$ cat config.mk
export PLATFORM = ihp-sg13g2
export DESIGN_NAME = alu_bit_serial_seq
export DESIGN_NICKNAME = d
export VERILOG_FILES = /design/src/rtl/alu_bit_serial_seq.sv
export SDC_FILE = /design/constraint.sdc
export NUM_CORES = 1
export LEC_CHECK = 0
export BUFFER_PORTS_ARGS = -buffer_cell sg13g2_buf_2
export CORE_MARGIN = 20
export CORE_UTILIZATION = 40
export CTS_CLUSTER_SIZE = 8
export DETAILED_ROUTE_END_ITERATION = 7
export PLACE_DENSITY_LB_ADDON = 0.08
export SLEW_MARGIN = 40
export SYNTH_ARGS = -nofsm -noshare
export SYNTH_HDL_FRONTEND = slang
export SYNTH_SLANG_ARGS = --single-unit
$ cat constraint.sdc
create_clock -name clk -period 3.2 [get_ports clk]
set_clock_uncertainty 0.05 [all_clocks]
set_input_delay 0.32 -clock clk [delete_from_list [all_inputs] [get_ports clk]]
set_output_delay 0.32 -clock clk [all_outputs]
set_load 0.02 [all_outputs]
$ cat src/rtl/alu_bit_serial_seq.sv
`default_nettype none
// ============================================================================
// Module   : alu_bit_serial_seq
// Purpose  : Bit-serial ALU sequencer, one operand bit per clock, LSB first.
//            Optional signed-overflow output enabled by ALU_SEQ_OVF_EN.
// Revision : 1.0 - initial release
// ============================================================================
module alu_bit_serial_seq #(
  parameter int WIDTH = 8
) (
  input  logic             clk,
  input  logic             rst_n,
  input  logic             start,
  input  logic [WIDTH-1:0] a,
  input  logic [WIDTH-1:0] b,
  input  logic             ainv,
  input  logic             binv,
  input  logic             cinv,
  input  logic [2:0]       op,
  output logic             busy,
  output logic             done,
  output logic [WIDTH-1:0] result,
  output logic             cout,
  output logic             zero
`ifdef ALU_SEQ_OVF_EN
  ,
  output logic             ovf
`endif
);

  localparam int            CW       = (WIDTH > 1) ? $clog2(WIDTH) : 1;
  localparam logic [CW-1:0] c_LAST   = CW'(WIDTH - 1);
  localparam logic [2:0]    c_OP_AND = 3'b000;
  localparam logic [2:0]    c_OP_OR  = 3'b001;
  localparam logic [2:0]    c_OP_XOR = 3'b010;
  localparam logic [2:0]    c_OP_NOR = 3'b011;
  localparam logic [2:0]    c_OP_ADD = 3'b100;

  typedef enum logic [1:0] {
    S_IDLE = 2'd0,
    S_RUN  = 2'd1,
    S_DONE = 2'd2
  } state_t;

  state_t           r_state;
  state_t           w_state_nxt;

  logic [WIDTH-1:0] r_a;
  logic [WIDTH-1:0] r_b;
  logic [WIDTH-1:0] r_sr;
  logic             r_ainv;
  logic             r_binv;
  logic             r_carry;
  logic [2:0]       r_op;
  logic [CW-1:0]    r_cnt;
  logic             r_cout;
  logic             r_zero;

  logic             w_accept;
  logic             w_last;
  logic             w_ai;
  logic             w_bi;
  logic             w_s;
  logic             w_carry_nxt;
  logic             w_is_add;
  logic [WIDTH-1:0] w_sr_nxt;

  assign w_accept    = (r_state == S_IDLE) && start;
  assign w_last      = (r_state == S_RUN) && (r_cnt == c_LAST);
  // Operand copies shift right each bit, so the current bit is always at [0].
  assign w_ai        = r_a[0] ^ r_ainv;
  assign w_bi        = r_b[0] ^ r_binv;
  assign w_is_add    = (r_op == c_OP_ADD);
  assign w_carry_nxt = (w_ai & w_bi) | (r_carry & (w_ai ^ w_bi));
  assign w_sr_nxt    = {w_s, r_sr[WIDTH-1:1]};

  always_comb begin
    w_s = 1'b0;
    case (r_op)
      c_OP_AND: w_s = w_ai & w_bi;
      c_OP_OR:  w_s = w_ai | w_bi;
      c_OP_XOR: w_s = w_ai ^ w_bi;
      c_OP_NOR: w_s = ~(w_ai | w_bi);
      c_OP_ADD: w_s = w_ai ^ w_bi ^ r_carry;
      default:  w_s = 1'b0;
    endcase
  end

  always_ff @(posedge clk) begin
    if (!rst_n) begin
      r_state <= S_IDLE;
    end else begin
      r_state <= w_state_nxt;
    end
  end

  always_comb begin
    w_state_nxt = r_state;
    case (r_state)
      S_IDLE:  if (start) w_state_nxt = S_RUN;
      S_RUN:   if (r_cnt == c_LAST) w_state_nxt = S_DONE;
      S_DONE:  w_state_nxt = S_IDLE;
      default: w_state_nxt = S_IDLE;
    endcase
  end

  always_ff @(posedge clk) begin
    if (!rst_n) begin
      r_a     <= '0;
      r_b     <= '0;
      r_sr    <= '0;
      r_ainv  <= 1'b0;
      r_binv  <= 1'b0;
      r_carry <= 1'b0;
      r_op    <= 3'b000;
      r_cnt   <= '0;
      r_cout  <= 1'b0;
      r_zero  <= 1'b0;
    end else if (w_accept) begin
      r_a     <= a;
      r_b     <= b;
      r_ainv  <= ainv;
      r_binv  <= binv;
      r_op    <= op;
      r_carry <= cinv;
      r_cnt   <= '0;
      r_sr    <= '0;
    end else if (r_state == S_RUN) begin
      r_a     <= r_a >> 1;
      r_b     <= r_b >> 1;
      r_carry <= w_carry_nxt;
      r_cnt   <= r_cnt + CW'(1);
      r_sr    <= w_sr_nxt;
      if (w_last) begin
        r_cout <= w_is_add & w_carry_nxt;
        r_zero <= (w_sr_nxt == '0);
      end
    end
  end

`ifdef ALU_SEQ_OVF_EN
  logic r_ovf;

  // At the last bit, r_carry is the carry into the MSB.
  always_ff @(posedge clk) begin
    if (!rst_n) begin
      r_ovf <= 1'b0;
    end else if (w_last) begin
      r_ovf <= w_is_add & (r_carry ^ w_carry_nxt);
    end
  end

  assign ovf = r_ovf;
`endif

  assign busy   = (r_state == S_RUN);
  assign done   = (r_state == S_DONE);
  assign result = r_sr;
  assign cout   = r_cout;
  assign zero   = r_zero;

endmodule
`default_nettype wire
==> flow_results.xml, run 1 <==
<?xml version="1.0" encoding="UTF-8"?>
<metrics>
  <group name="status">
    <metric name="status" unit="">completed</metric>
  </group>
  <group name="sta">
    <metric name="hold_violations" unit="">0</metric>
    <metric name="setup_viol" unit="">0</metric>
    <metric name="number_of_max_fanout_violations_in_the_final_report" unit="">0</metric>
    <metric name="number_of_pins_exceeding_their_max_slew_limit_in_the_final_report" unit="">0</metric>
    <metric name="final_critical_path_setup_slack" unit="ns">1.86</metric>
    <metric name="timing.setup.tns" unit="ns">0</metric>
    <metric name="period_needed" unit="ns">1.34</metric>
    <metric name="max_slew.worst_pin.slew" unit="ns">0.277</metric>
    <metric name="relSlewSlack" unit="%">89.0</metric>
    <metric name="grt_setup_unrepaired" unit="">no</metric>
    <metric name="period_share" unit="%">42.0</metric>
    <metric name="holdWs" unit="ns">0.256</metric>
    <metric name="fmax" unit="GHz">0.744</metric>
  </group>
  <group name="placement">
    <metric name="placement.cell_area" unit="sq um">4070</metric>
    <metric name="place.gp.congestion" unit="">0.491</metric>
    <metric name="io_buffers" unit="">36</metric>
    <metric name="place.detailed.hpwl" unit="microns">4960</metric>
    <metric name="dp.cells" unit="">280</metric>
    <metric name="place_ws" unit="ns">1.64</metric>
  </group>
  <group name="power_and_ir_drop">
    <metric name="power_frac_comb" unit="%">9.4</metric>
    <metric name="p_switching" unit="W">0.000167</metric>
    <metric name="ir_drop" unit="uV">2130</metric>
    <metric name="p_sw_share" unit="%">17.3</metric>
    <metric name="internal-power" unit="W">0.000799</metric>
    <metric name="pwr-share-clk" unit="%">21.9</metric>
    <metric name="pwr-share-seq" unit="%">68.7</metric>
    <metric name="cellPowerDensity" unit="nW/um^2">229</metric>
    <metric name="standby_leakage_power" unit="nW">252</metric>
  </group>
  <group name="setup_path">
    <metric name="r2r_cells" unit="">7</metric>
    <metric name="cp_data_arrival_time" unit="ns">1.39</metric>
    <metric name="critical_path_class" unit="">input port to register</metric>
    <metric name="worstReg2RegEnd" unit="">r_b[4]$_SDFFE_PN0P_</metric>
    <metric name="cp-start-kind" unit="">input port</metric>
    <metric name="critical_path.endpoint_type" unit="">register</metric>
    <metric name="minimum_setup_slack_among_reg_to_reg_paths" unit="ns">1.86</metric>
    <metric name="worst_setup_path_startpoint" unit="">start</metric>
    <metric name="endpoint" unit="">r_b[4]$_SDFFE_PN0P_</metric>
    <metric name="worstReg2RegStart" unit="">r_state[0]$_SDFFE_PN0P_</metric>
    <metric name="worst_ep_required_time" unit="ns">3.24</metric>
    <metric name="crit_path_max_fanout" unit="">8</metric>
  </group>
  <group name="clocking">
    <metric name="tritoncts.num_buffers" unit="">9</metric>
    <metric name="post_cts_resized" unit="">0</metric>
    <metric name="clkSlewWorstSetupHoldPaths" unit="ns">0.04</metric>
    <metric name="clock_tree.root_cell" unit="">sg13g2_buf_4</metric>
    <metric name="cts_tree" unit="">done</metric>
    <metric name="cts.sinks" unit="">37</metric>
    <metric name="ctsHtreeMaxLevel" unit="">3</metric>
    <metric name="post_cts_setup_buffers" unit="">0</metric>
    <metric name="clkLatencyLatePin" unit="ns">0.22</metric>
    <metric name="hold_buffers" unit="">0</metric>
    <metric name="cts.path.max_buffers" unit="">2</metric>
  </group>
  <group name="floorplanning">
    <metric name="taps" unit="">0</metric>
    <metric name="initial_standard_cell_utilization_of_the_core" unit="%">42.9</metric>
    <metric name="chipWidth" unit="microns">133</metric>
    <metric name="core.rowCount" unit="">23</metric>
    <metric name="die_area" unit="sq um">17600</metric>
    <metric name="chip_height" unit="microns">133</metric>
    <metric name="core_area" unit="sq um">8010</metric>
    <metric name="boundaryPins" unit="">37</metric>
  </group>
  <group name="grt">
    <metric name="grt_first_pass_wirelength" unit="microns">10200</metric>
    <metric name="grt_start_max_net_pins" unit="">9</metric>
    <metric name="antenna_found_initial" unit="">0</metric>
    <metric name="globalRoute.totalOverflow" unit="">0</metric>
    <metric name="track_usage" unit="%">5.27</metric>
    <metric name="grt_pass1_vias" unit="">1660</metric>
  </group>
  <group name="cells_and_area">
    <metric name="insertedDiodeCount" unit="">0</metric>
    <metric name="multi_input_area" unit="sq um">1490</metric>
    <metric name="stdcell_area" unit="sq um">4220</metric>
    <metric name="area_delta_synth_final" unit="%">22.7</metric>
    <metric name="final_nets" unit="">316</metric>
    <metric name="n_fill_cell" unit="">479</metric>
    <metric name="reg_area" unit="sq um">1810</metric>
    <metric name="layout-drive-gt1-share" unit="%">16.8</metric>
    <metric name="final_cell_count_no_fill" unit="">292</metric>
    <metric name="layout_common_cells" unit="">sg13g2_dfrbpq_1, sg13g2_tiehi, sg13g2_buf_2</metric>
  </group>
  <group name="logic_synthesis">
    <metric name="synthTopCellsByArea" unit="">sg13g2_dfrbpq_1, sg13g2_o21ai_1, sg13g2_a21oi_1</metric>
    <metric name="syn-instance-count" unit="">201</metric>
    <metric name="ys.flop_type" unit="">sg13g2_dfrbpq_1</metric>
    <metric name="synth.largest_area_cell" unit="">sg13g2_dfrbpq_1</metric>
    <metric name="yosys_register_bits" unit="">37</metric>
    <metric name="syn-cell-area" unit="sq um">3440</metric>
    <metric name="syn_area_per_cell" unit="sq um">17.1</metric>
    <metric name="synth-seq-area-share" unit="%">52.7</metric>
    <metric name="netlist.area_leader.share" unit="%">52.7</metric>
    <metric name="yosysUniqueCellTypes" unit="">30</metric>
    <metric name="yosys_warns" unit="">1</metric>
  </group>
  <group name="route">
    <metric name="initialDrtViolationCount" unit="">56</metric>
    <metric name="drt.antenna.violating_nets" unit="">0</metric>
    <metric name="postRouteWirelength" unit="microns">6420</metric>
    <metric name="avgRoutedWirePerCell" unit="microns">22.0</metric>
    <metric name="drt_first_pass_iters" unit="">4</metric>
    <metric name="viasPerCell" unit="">5.40</metric>
    <metric name="number_of_vias_in_the_routed_layout" unit="">1576</metric>
    <metric name="detail_route.drc_violations" unit="">0</metric>
  </group>
  <group name="flow_run">
    <metric name="drv_cap" unit="">0</metric>
  </group>
  <group name="min_path">
    <metric name="path_type_of_the_worst_min_delay_path" unit="">register to register</metric>
  </group>
</metrics>
-- power groups by stage --
stage	registers [W]	clock network [W]	logic, W
after global placement	0.000671	0	0.0000900
after detailed placement	0.000671	0	0.0000906
after CTS	0.000664	0.000221	0.0000912
after global routing	0.000665	0.000240	0.000103
after floorplan	0.000668	0	0.0000643
final	0.000664	0.000211	0.0000913
-- registers in the layout, indices dropped and copies added, names as in the netlist --
register / count
r_binv: 1
r_ainv: 1
r_a: 8
r_cnt: 3
r_state: 2
r_b: 8
cout: 1
result: 8
r_carry: 1
zero: 1
r_op: 3
-- layer usage --
| layer | vias to the layer above | global-route usage, % | part of all wire [%] | wire length, microns |
|---|---|---|---|---|
| Metal1 | 886 | - | - | - |
| Metal2 | 675 | 12.9 | 54 | 3480 |
| Metal3 | 15 | 8.47 | 44 | 2810 |
| Metal4 | 0 | 0.268 | 2.0 | 127 |
| Metal5 | - | 0 | 0 | 0 |
-- how the worst min path moves through the flow --
stage	from	cells after the start	slack [ns]	to
2_1_floorplan	r_b[1]$_SDFFE_PN0P_	2	0.26	r_b[1]$_SDFFE_PN0P_
3_3_place_gp	result[0]$_SDFFE_PP0P_	2	0.25	result[0]$_SDFFE_PP0P_
3_5_place_dp	result[0]$_SDFFE_PP0P_	2	0.25	result[0]$_SDFFE_PP0P_
4_1_cts	result[0]$_SDFFE_PP0P_	2	0.26	result[0]$_SDFFE_PP0P_
5_1_grt	rst_n	3	0.27	r_b[1]$_SDFFE_PN0P_
6_report	result[0]$_SDFFE_PP0P_	2	0.26	result[0]$_SDFFE_PP0P_
-- cell families (layout without fill, tap and decap cells) --
| logic type | after synthesis | after routing | synth area share [%] |
|---|---|---|---|
| simple gates | 70 | 70 | 19.3 |
| compound gates | 64 | 64 | 17.9 |
| flops | 37 | 37 | 52.7 |
| buf+inv | 16 | 71 | 3.80 |
| xor+xnor | 7 | 7 | 2.96 |
| mux | 6 | 6 | 3.17 |
| other cells | 1 | 37 | 0.211 |
-- synth_stat cells (3+ instances only) --
cell type        count
sg13g2_mux2_1        6
sg13g2_or3_1        14
sg13g2_a22oi_1       3
sg13g2_xor2_1        3
sg13g2_a21oi_1      22
sg13g2_nor2_1        9
sg13g2_nand4_1       3
sg13g2_a221oi_1      4
sg13g2_nand3_1       3
sg13g2_dfrbpq_1     37
sg13g2_inv_1         3
sg13g2_nand2b_1      3
sg13g2_o21ai_1      33
sg13g2_buf_1         8
sg13g2_buf_2         3
sg13g2_nand2_1      18
sg13g2_xnor2_1       4
sg13g2_and2_1       10
-- worst max-delay path: stages --
cell,delay (ns)
sg13g2_buf_2,0.06
sg13g2_inv_1,0.08
sg13g2_buf_1,0.16
sg13g2_a21oi_1,0.24
sg13g2_buf_1,0.20
sg13g2_buf_1,0.18
sg13g2_o21ai_1,0.09
sg13g2_a21oi_1,0.06
-- final cells by class --
type	instances	share of cell area, %
clock inverter	3	0.387
sequential	37	43.0
clock buffer	9	3.10
timing repair buffer	54	10.8
tie	37	6.37
inverter	5	1.08
multi-input combinational	147	35.3
-- per-stage QoR --
step	util, %	total power [W]
CTS	52.6	0.000976
global route	52.6	0.00101
floorplan	-	0.000733
global placement	50.8	0.000761
finish	52.6	0.000967
detailed placement	50.8	0.000762
(Power assumes the default switching activity.)
==> run 2, diff against run 1 <==
==> constraint.sdc (replaced) <==
create_clock -name clk -period 1.4 [get_ports clk]
set_clock_uncertainty 0.05 [all_clocks]
set_input_delay 0.14 -clock clk [delete_from_list [all_inputs] [get_ports clk]]
set_output_delay 0.14 -clock clk [all_outputs]
set_load 0.02 [all_outputs]
==> run 2 against run 1 <==
  * Cell count increased by 0.68%
  * Die area is the same
  * Global-route usage down 0.098 points
  * Wire length down 3.7%
  * Final area is 0.39% higher
  * First-iteration DRC count decreased by 11%
  * Critical path type is now register to output pin
  * Critical endpoint is now busy
  * Highest routed layer unchanged
==> flow_results.xml, run 2 (synthesized netlist as in run 1, its figures left out) <==
<?xml version="1.0" encoding="UTF-8"?>
<metrics>
  <group name="status">
    <metric name="status" unit="">completed</metric>
  </group>
  <group name="grt">
    <metric name="grt_start_max_net_pins" unit="">9</metric>
    <metric name="globalRoutemetal3Util" unit="%">8.51</metric>
    <metric name="grt_first_pass_wirelength" unit="microns">10100</metric>
    <metric name="grt.busiest_layer" unit="">Metal2</metric>
    <metric name="grt.metal2_usage" unit="%">12.7</metric>
    <metric name="track_usage" unit="%">5.17</metric>
    <metric name="antenna_found_initial" unit="">0</metric>
    <metric name="use_metal4" unit="%">0</metric>
    <metric name="grt_pass1_vias" unit="">1688</metric>
    <metric name="globalRoute.totalOverflow" unit="">0</metric>
  </group>
  <group name="floorplanning">
    <metric name="chip_height" unit="microns">133</metric>
    <metric name="taps" unit="">0</metric>
    <metric name="chipWidth" unit="microns">133</metric>
    <metric name="initial_standard_cell_utilization_of_the_core" unit="%">42.9</metric>
    <metric name="boundaryPins" unit="">37</metric>
    <metric name="die_area" unit="sq um">17600</metric>
    <metric name="core_area" unit="sq um">8010</metric>
    <metric name="core.rowCount" unit="">23</metric>
  </group>
  <group name="sta">
    <metric name="period_share" unit="%">84.3</metric>
    <metric name="number_of_pins_exceeding_their_max_slew_limit_in_the_final_report" unit="">0</metric>
    <metric name="timing.setup.tns" unit="ns">0</metric>
    <metric name="max_slew.worst_pin.slew" unit="ns">0.200</metric>
    <metric name="period_needed" unit="ns">1.18</metric>
    <metric name="setup_viol" unit="">0</metric>
    <metric name="grt_setup_unrepaired" unit="">no</metric>
    <metric name="number_of_max_fanout_violations_in_the_final_report" unit="">0</metric>
    <metric name="relSlewSlack" unit="%">92.0</metric>
    <metric name="fmax" unit="GHz">0.847</metric>
    <metric name="holdWs" unit="ns">0.0885</metric>
    <metric name="hold_violations" unit="">0</metric>
  </group>
  <group name="placement">
    <metric name="place.detailed.hpwl" unit="microns">4890</metric>
    <metric name="io_buffers" unit="">36</metric>
    <metric name="place.gp.congestion" unit="">0.492</metric>
  </group>
  <group name="route">
    <metric name="initialDrtViolationCount" unit="">50</metric>
    <metric name="avgRoutedWirePerCell" unit="microns">21.0</metric>
    <metric name="viasPerCell" unit="">5.46</metric>
    <metric name="drt_first_pass_iters" unit="">4</metric>
    <metric name="number_of_vias_in_the_routed_layout" unit="">1605</metric>
    <metric name="postRouteWirelength" unit="microns">6180</metric>
    <metric name="drt.antenna.violating_nets" unit="">0</metric>
    <metric name="detail_route.drc_violations" unit="">0</metric>
  </group>
  <group name="power_and_ir_drop">
    <metric name="cellPowerDensity" unit="nW/um^2">523</metric>
    <metric name="standby_leakage_power" unit="nW">251</metric>
    <metric name="p_total" unit="W">0.00221</metric>
    <metric name="ir_drop" unit="uV">3930</metric>
  </group>
  <group name="cells_and_area">
    <metric name="n_fill_cell" unit="">472</metric>
    <metric name="area_delta_synth_final" unit="%">23.2</metric>
    <metric name="insertedDiodeCount" unit="">0</metric>
    <metric name="layout-drive-gt1-share" unit="%">17.0</metric>
    <metric name="layout_common_cells" unit="">sg13g2_dfrbpq_1, sg13g2_tiehi, sg13g2_buf_2</metric>
    <metric name="postLayoutCoreUtil" unit="%">52.9</metric>
    <metric name="final_nets" unit="">318</metric>
  </group>
  <group name="setup_path">
    <metric name="crit_path_max_fanout" unit="">8</metric>
    <metric name="worst_ep_required_time" unit="ns">1.21</metric>
    <metric name="cp_data_arrival_time" unit="ns">0.99</metric>
    <metric name="critical_path.endpoint_type" unit="">output pin</metric>
    <metric name="critical_path_class" unit="">register to output pin</metric>
    <metric name="cp-start-kind" unit="">register</metric>
  </group>
  <group name="flow_run">
    <metric name="drv_cap" unit="">0</metric>
  </group>
  <group name="clocking">
    <metric name="cts.sinks" unit="">37</metric>
    <metric name="tritoncts.num_buffers" unit="">9</metric>
    <metric name="clkSlewWorstSetupHoldPaths" unit="ns">0.05</metric>
    <metric name="hold_buffers" unit="">0</metric>
    <metric name="clock_tree.root_cell" unit="">sg13g2_buf_4</metric>
    <metric name="cts.path.max_buffers" unit="">2</metric>
    <metric name="post_cts_resized" unit="">0</metric>
    <metric name="cts_tree" unit="">done</metric>
    <metric name="ctsHtreeMaxLevel" unit="">3</metric>
    <metric name="clkLatencyLatePin" unit="ns">0.22</metric>
    <metric name="post_cts_setup_buffers" unit="">0</metric>
  </group>
  <group name="min_path">
    <metric name="path_type_of_the_worst_min_delay_path" unit="">input port to register</metric>
  </group>
</metrics>
[run 2: changes by cell type in the layout (fill, tap and decap cells not counted)]
cell / before / now
sg13g2_buf_1: 18 / 19
sg13g2_buf_2: 36 / 37
[run 2: final cells by class]
cell class	count	area (sq um)	share of cell area, %
Sequential cell	37	1810	42.8
Multi-Input combinational cell	147	1490	35.1
Timing Repair Buffer	56	474	11.2
Tie cell	37	269	6.34
Clock buffer	9	131	3.08
Inverter	5	45.4	1.07
Clock inverter	3	16.3	0.386
[run 2: stage by stage]
step	worst slack [ns]	area [sq um]	std cells
4_1_cts	0.201	4230	294
3_3_place_gp	0.251	4090	282
6_report	0.219	4230	294
5_1_grt	0.145	4230	294
3_5_place_dp	0.278	4090	282
2_1_floorplan	0.322	3700	237
[run 2: power by group]
group	total (W)	switching, W	internal (W)
combinational	0.000209	0.000115	0.0000944
clock	0.000485	0.000243	0.000242
sequential	0.00152	0.0000269	0.00149
[run 2: layer usage]
metal	wire, microns	vias to the layer above
Metal1	-	887
Metal3	2800	11
Metal4	43	0
Metal5	0	-
Metal2	3330	707
[run 2: final timing paths]
path / end / cells after the start / slack [ns] / from
min reg2reg: result[0]$_SDFFE_PP0P_ / 2 / 0.25 / result[0]$_SDFFE_PP0P_
max: busy / 5 / 0.22 / r_state[1]$_SDFFE_PN0P_
max reg2reg: result[7]$_SDFFE_PP0P_ / 5 / 0.27 / r_a[0]$_SDFFE_PN0P_
min: r_carry$_SDFFE_PN0P_ / 3 / 0.09 / rst_n
[run 2: worst max-delay path, stage by stage (launching register included)]
cell and delay [ns]:
sg13g2_dfrbpq_1 0.27, sg13g2_inv_8 0.05, sg13g2_nand2_2 0.07, sg13g2_inv_4 0.06, sg13g2_buf_1 0.17, sg13g2_buf_2 0.15
==> run 3, diff against run 2 <==
==> constraint.sdc (replaced) <==
create_clock -name clk -period 1 [get_ports clk]
set_clock_uncertainty 0.05 [all_clocks]
set_input_delay 0.1 -clock clk [delete_from_list [all_inputs] [get_ports clk]]
set_output_delay 0.1 -clock clk [all_outputs]
set_load 0.02 [all_outputs]
==> run 3 against run 2 <==
  * The flow now finishes with violations (setup timing)
  * Sequential power rose by 39%
  * Global-route usage rose by 0.27 points
  * Die area did not move
  * Largest cell class unchanged
  * Largest power group unchanged
==> flow_results.xml, run 3 (synthesized netlist as in run 1, its figures left out) <==
<?xml version="1.0" encoding="UTF-8"?>
<metrics>
  <group name="sta">
    <metric name="max_slew.worst_pin.slew" unit="ns">0.180</metric>
    <metric name="period_needed" unit="ns">1.10</metric>
    <metric name="final_critical_path_setup_slack" unit="ns">-0.0970</metric>
    <metric name="hold_violations" unit="">0</metric>
    <metric name="grt_setup_unrepaired" unit="">yes</metric>
    <metric name="holdWs" unit="ns">0.0389</metric>
    <metric name="number_of_pins_exceeding_their_max_slew_limit_in_the_final_report" unit="">0</metric>
    <metric name="period_share" unit="%">110</metric>
    <metric name="setup_viol" unit="">4</metric>
    <metric name="number_of_max_fanout_violations_in_the_final_report" unit="">0</metric>
    <metric name="relSlewSlack" unit="%">92.8</metric>
    <metric name="timing.setup.tns" unit="ns">-0.199</metric>
    <metric name="fmax" unit="GHz">0.912</metric>
  </group>
  <group name="clocking">
    <metric name="clkSlewWorstSetupHoldPaths" unit="ns">0.04</metric>
    <metric name="tritoncts.num_buffers" unit="">9</metric>
    <metric name="cts.path.max_buffers" unit="">2</metric>
    <metric name="cts_tree" unit="">done</metric>
    <metric name="ctsHtreeMaxLevel" unit="">3</metric>
    <metric name="hold_buffers" unit="">0</metric>
    <metric name="clkLatencyLatePin" unit="ns">0.23</metric>
    <metric name="clock_tree.root_cell" unit="">sg13g2_buf_4</metric>
    <metric name="cts.sinks" unit="">37</metric>
  </group>
  <group name="power_and_ir_drop">
    <metric name="standby_leakage_power" unit="nW">239</metric>
    <metric name="p_switching" unit="W">0.000570</metric>
    <metric name="p_sw_share" unit="%">17.7</metric>
    <metric name="pwr-share-seq" unit="%">65.8</metric>
    <metric name="internal-power" unit="W">0.00265</metric>
    <metric name="pwr-share-clk" unit="%">23.0</metric>
    <metric name="ir_drop" unit="uV">4170</metric>
    <metric name="cellPowerDensity" unit="nW/um^2">705</metric>
    <metric name="power_frac_comb" unit="%">11.2</metric>
  </group>
  <group name="floorplanning">
    <metric name="initial_standard_cell_utilization_of_the_core" unit="%">42.9</metric>
    <metric name="boundaryPins" unit="">37</metric>
    <metric name="chipWidth" unit="microns">133</metric>
    <metric name="core.rowCount" unit="">23</metric>
    <metric name="taps" unit="">0</metric>
    <metric name="die_area" unit="sq um">17600</metric>
    <metric name="core_area" unit="sq um">8010</metric>
    <metric name="chip_height" unit="microns">133</metric>
  </group>
  <group name="route">
    <metric name="number_of_vias_in_the_routed_layout" unit="">1649</metric>
    <metric name="drt.antenna.violating_nets" unit="">0</metric>
    <metric name="detail_route.drc_violations" unit="">0</metric>
    <metric name="drt_first_pass_iters" unit="">4</metric>
    <metric name="postRouteWirelength" unit="microns">6600</metric>
    <metric name="avgRoutedWirePerCell" unit="microns">20.7</metric>
    <metric name="initialDrtViolationCount" unit="">80</metric>
    <metric name="viasPerCell" unit="">5.19</metric>
  </group>
  <group name="min_path">
    <metric name="min_delay_worst_endpoint" unit="">r_b[5]$_SDFFE_PN0P_</metric>
    <metric name="hold_path_startpoint" unit="">rst_n</metric>
    <metric name="worst_hold_path.num_cells" unit="">3</metric>
    <metric name="path_type_of_the_worst_min_delay_path" unit="">input port to register</metric>
  </group>
  <group name="setup_path">
    <metric name="worst_ep_required_time" unit="ns">1.05</metric>
    <metric name="critical_path_class" unit="">register to register</metric>
    <metric name="worstReg2RegStart" unit="">r_a[0]$_SDFFE_PN0P_</metric>
    <metric name="crit_path_max_fanout" unit="">3</metric>
    <metric name="worstReg2RegEnd" unit="">result[7]$_SDFFE_PP0P_</metric>
    <metric name="worstSetupPathDepth" unit="">5</metric>
    <metric name="critical_path.endpoint_type" unit="">register</metric>
    <metric name="cp-start-kind" unit="">register</metric>
    <metric name="timing.critical_path.buf_inv" unit="">0</metric>
    <metric name="minimum_setup_slack_among_reg_to_reg_paths" unit="ns">-0.1</metric>
    <metric name="crit_family" unit="">compound AO/OA/AOI/OAI gates</metric>
    <metric name="cpMaxStageDelayCell" unit="">sg13g2_dfrbpq_1</metric>
    <metric name="critical_path_cell_by_cell" unit="">xnor2_1 &gt; xor2_1 &gt; a221oi_1 &gt; a221oi_1 &gt; nor3_1</metric>
    <metric name="longest_individual_stage_delay_on_the_worst_path" unit="ns">0.19</metric>
    <metric name="critPathMostFrequentCell" unit="">sg13g2_a221oi_1</metric>
    <metric name="cp_data_arrival_time" unit="ns">1.14</metric>
    <metric name="r2r_cells" unit="">5</metric>
  </group>
  <group name="cells_and_area">
    <metric name="final_cell_count_no_fill" unit="">318</metric>
    <metric name="most_common_cell_after_layout_fill_and_taps_aside" unit="">sg13g2_buf_2</metric>
    <metric name="layout_common_cells" unit="">sg13g2_buf_2, sg13g2_tiehi, sg13g2_dfrbpq_1</metric>
    <metric name="final_nets" unit="">338</metric>
    <metric name="postLayoutCoreUtil" unit="%">57.1</metric>
    <metric name="layout-drive-gt1-share" unit="%">22.0</metric>
    <metric name="area_delta_synth_final" unit="%">33.0</metric>
    <metric name="insertedDiodeCount" unit="">0</metric>
  </group>
  <group name="grt">
    <metric name="track_usage" unit="%">5.44</metric>
    <metric name="grt_first_pass_wirelength" unit="microns">10600</metric>
    <metric name="grt_start_max_net_pins" unit="">9</metric>
    <metric name="antenna_found_initial" unit="">0</metric>
    <metric name="globalRoute.totalOverflow" unit="">0</metric>
    <metric name="grt_pass1_vias" unit="">1761</metric>
  </group>
  <group name="placement">
    <metric name="dp.cells" unit="">299</metric>
    <metric name="io_buffers" unit="">36</metric>
    <metric name="place.detailed.hpwl" unit="microns">5030</metric>
    <metric name="place.gp.congestion" unit="">0.494</metric>
  </group>
  <group name="flow_run">
    <metric name="drv_cap" unit="">0</metric>
  </group>
  <group name="status">
    <metric name="failing_checks" unit="">setup timing</metric>
    <metric name="status" unit="">complete, but fails checks</metric>
  </group>
</metrics>
-- run 3: how the worst max path moves through the flow --
stage	end	slack, ns	from
after floorplan	zero$_SDFFE_PN0P_	-0.01	r_state[1]$_SDFFE_PN0P_
after global placement	result[7]$_SDFFE_PP0P_	-0.02	r_a[0]$_SDFFE_PN0P_
after detailed placement	result[7]$_SDFFE_PP0P_	-0.06	r_a[0]$_SDFFE_PN0P_
after CTS	result[7]$_SDFFE_PP0P_	-0.07	r_a[0]$_SDFFE_PN0P_
after global routing	result[7]$_SDFFE_PP0P_	-0.18	r_a[0]$_SDFFE_PN0P_
final	result[7]$_SDFFE_PP0P_	-0.1	r_a[0]$_SDFFE_PN0P_
-- run 3: layout make-up --
class	count	area, sq um
Fill cell	453	3440
Sequential cell	37	1820
Multi-Input combinational cell	147	1500
Timing Repair Buffer	76	764
Tie cell	37	269
Clock buffer	13	160
Inverter	5	45.4
Clock inverter	3	16.3
-- run 3: what timing repair did --
item,in CTS,in global routing
gates resized for setup,5,13
setup buffers,1,2
pin swaps,8,3
setup endpoints to repair,7,29
-- run 3: layer usage --
metal	up-vias	track usage (%)	share of wire, %	routed length [microns]
Metal5	-	0	0	0
Metal4	0	0	0.74	49
Metal3	19	8.35	42	2780
Metal2	698	14.1	57	3760
Metal1	932	-	-	-
-- run 3: worst min-delay path: stages --
cell,delay [ns]
sg13g2_buf_2,0.10
sg13g2_o21ai_1,0.05
sg13g2_a21oi_1,0.03
-- run 3: metrics by stage --
step	instance area, sq um	total power [W]	worst slack (ns)
6_report	4570	0.00322	-0.0970
5_1_grt	4570	0.00335	-0.184
4_1_cts	4480	0.00323	-0.0729
3_5_place_dp	4280	0.00247	-0.0563
3_3_place_gp	4280	0.00247	-0.0222
2_1_floorplan	3700	0.00234	-0.0135
-- run 3: power by group through the flow --
stage	registers, W	logic, W	clock network, W
final	0.00212	0.000361	0.000741
after detailed placement	0.00214	0.000330	0
after floorplan	0.00214	0.000206	0
after global placement	0.00214	0.000328	0
after global routing	0.00213	0.000399	0.000828
after CTS	0.00212	0.000339	0.000775
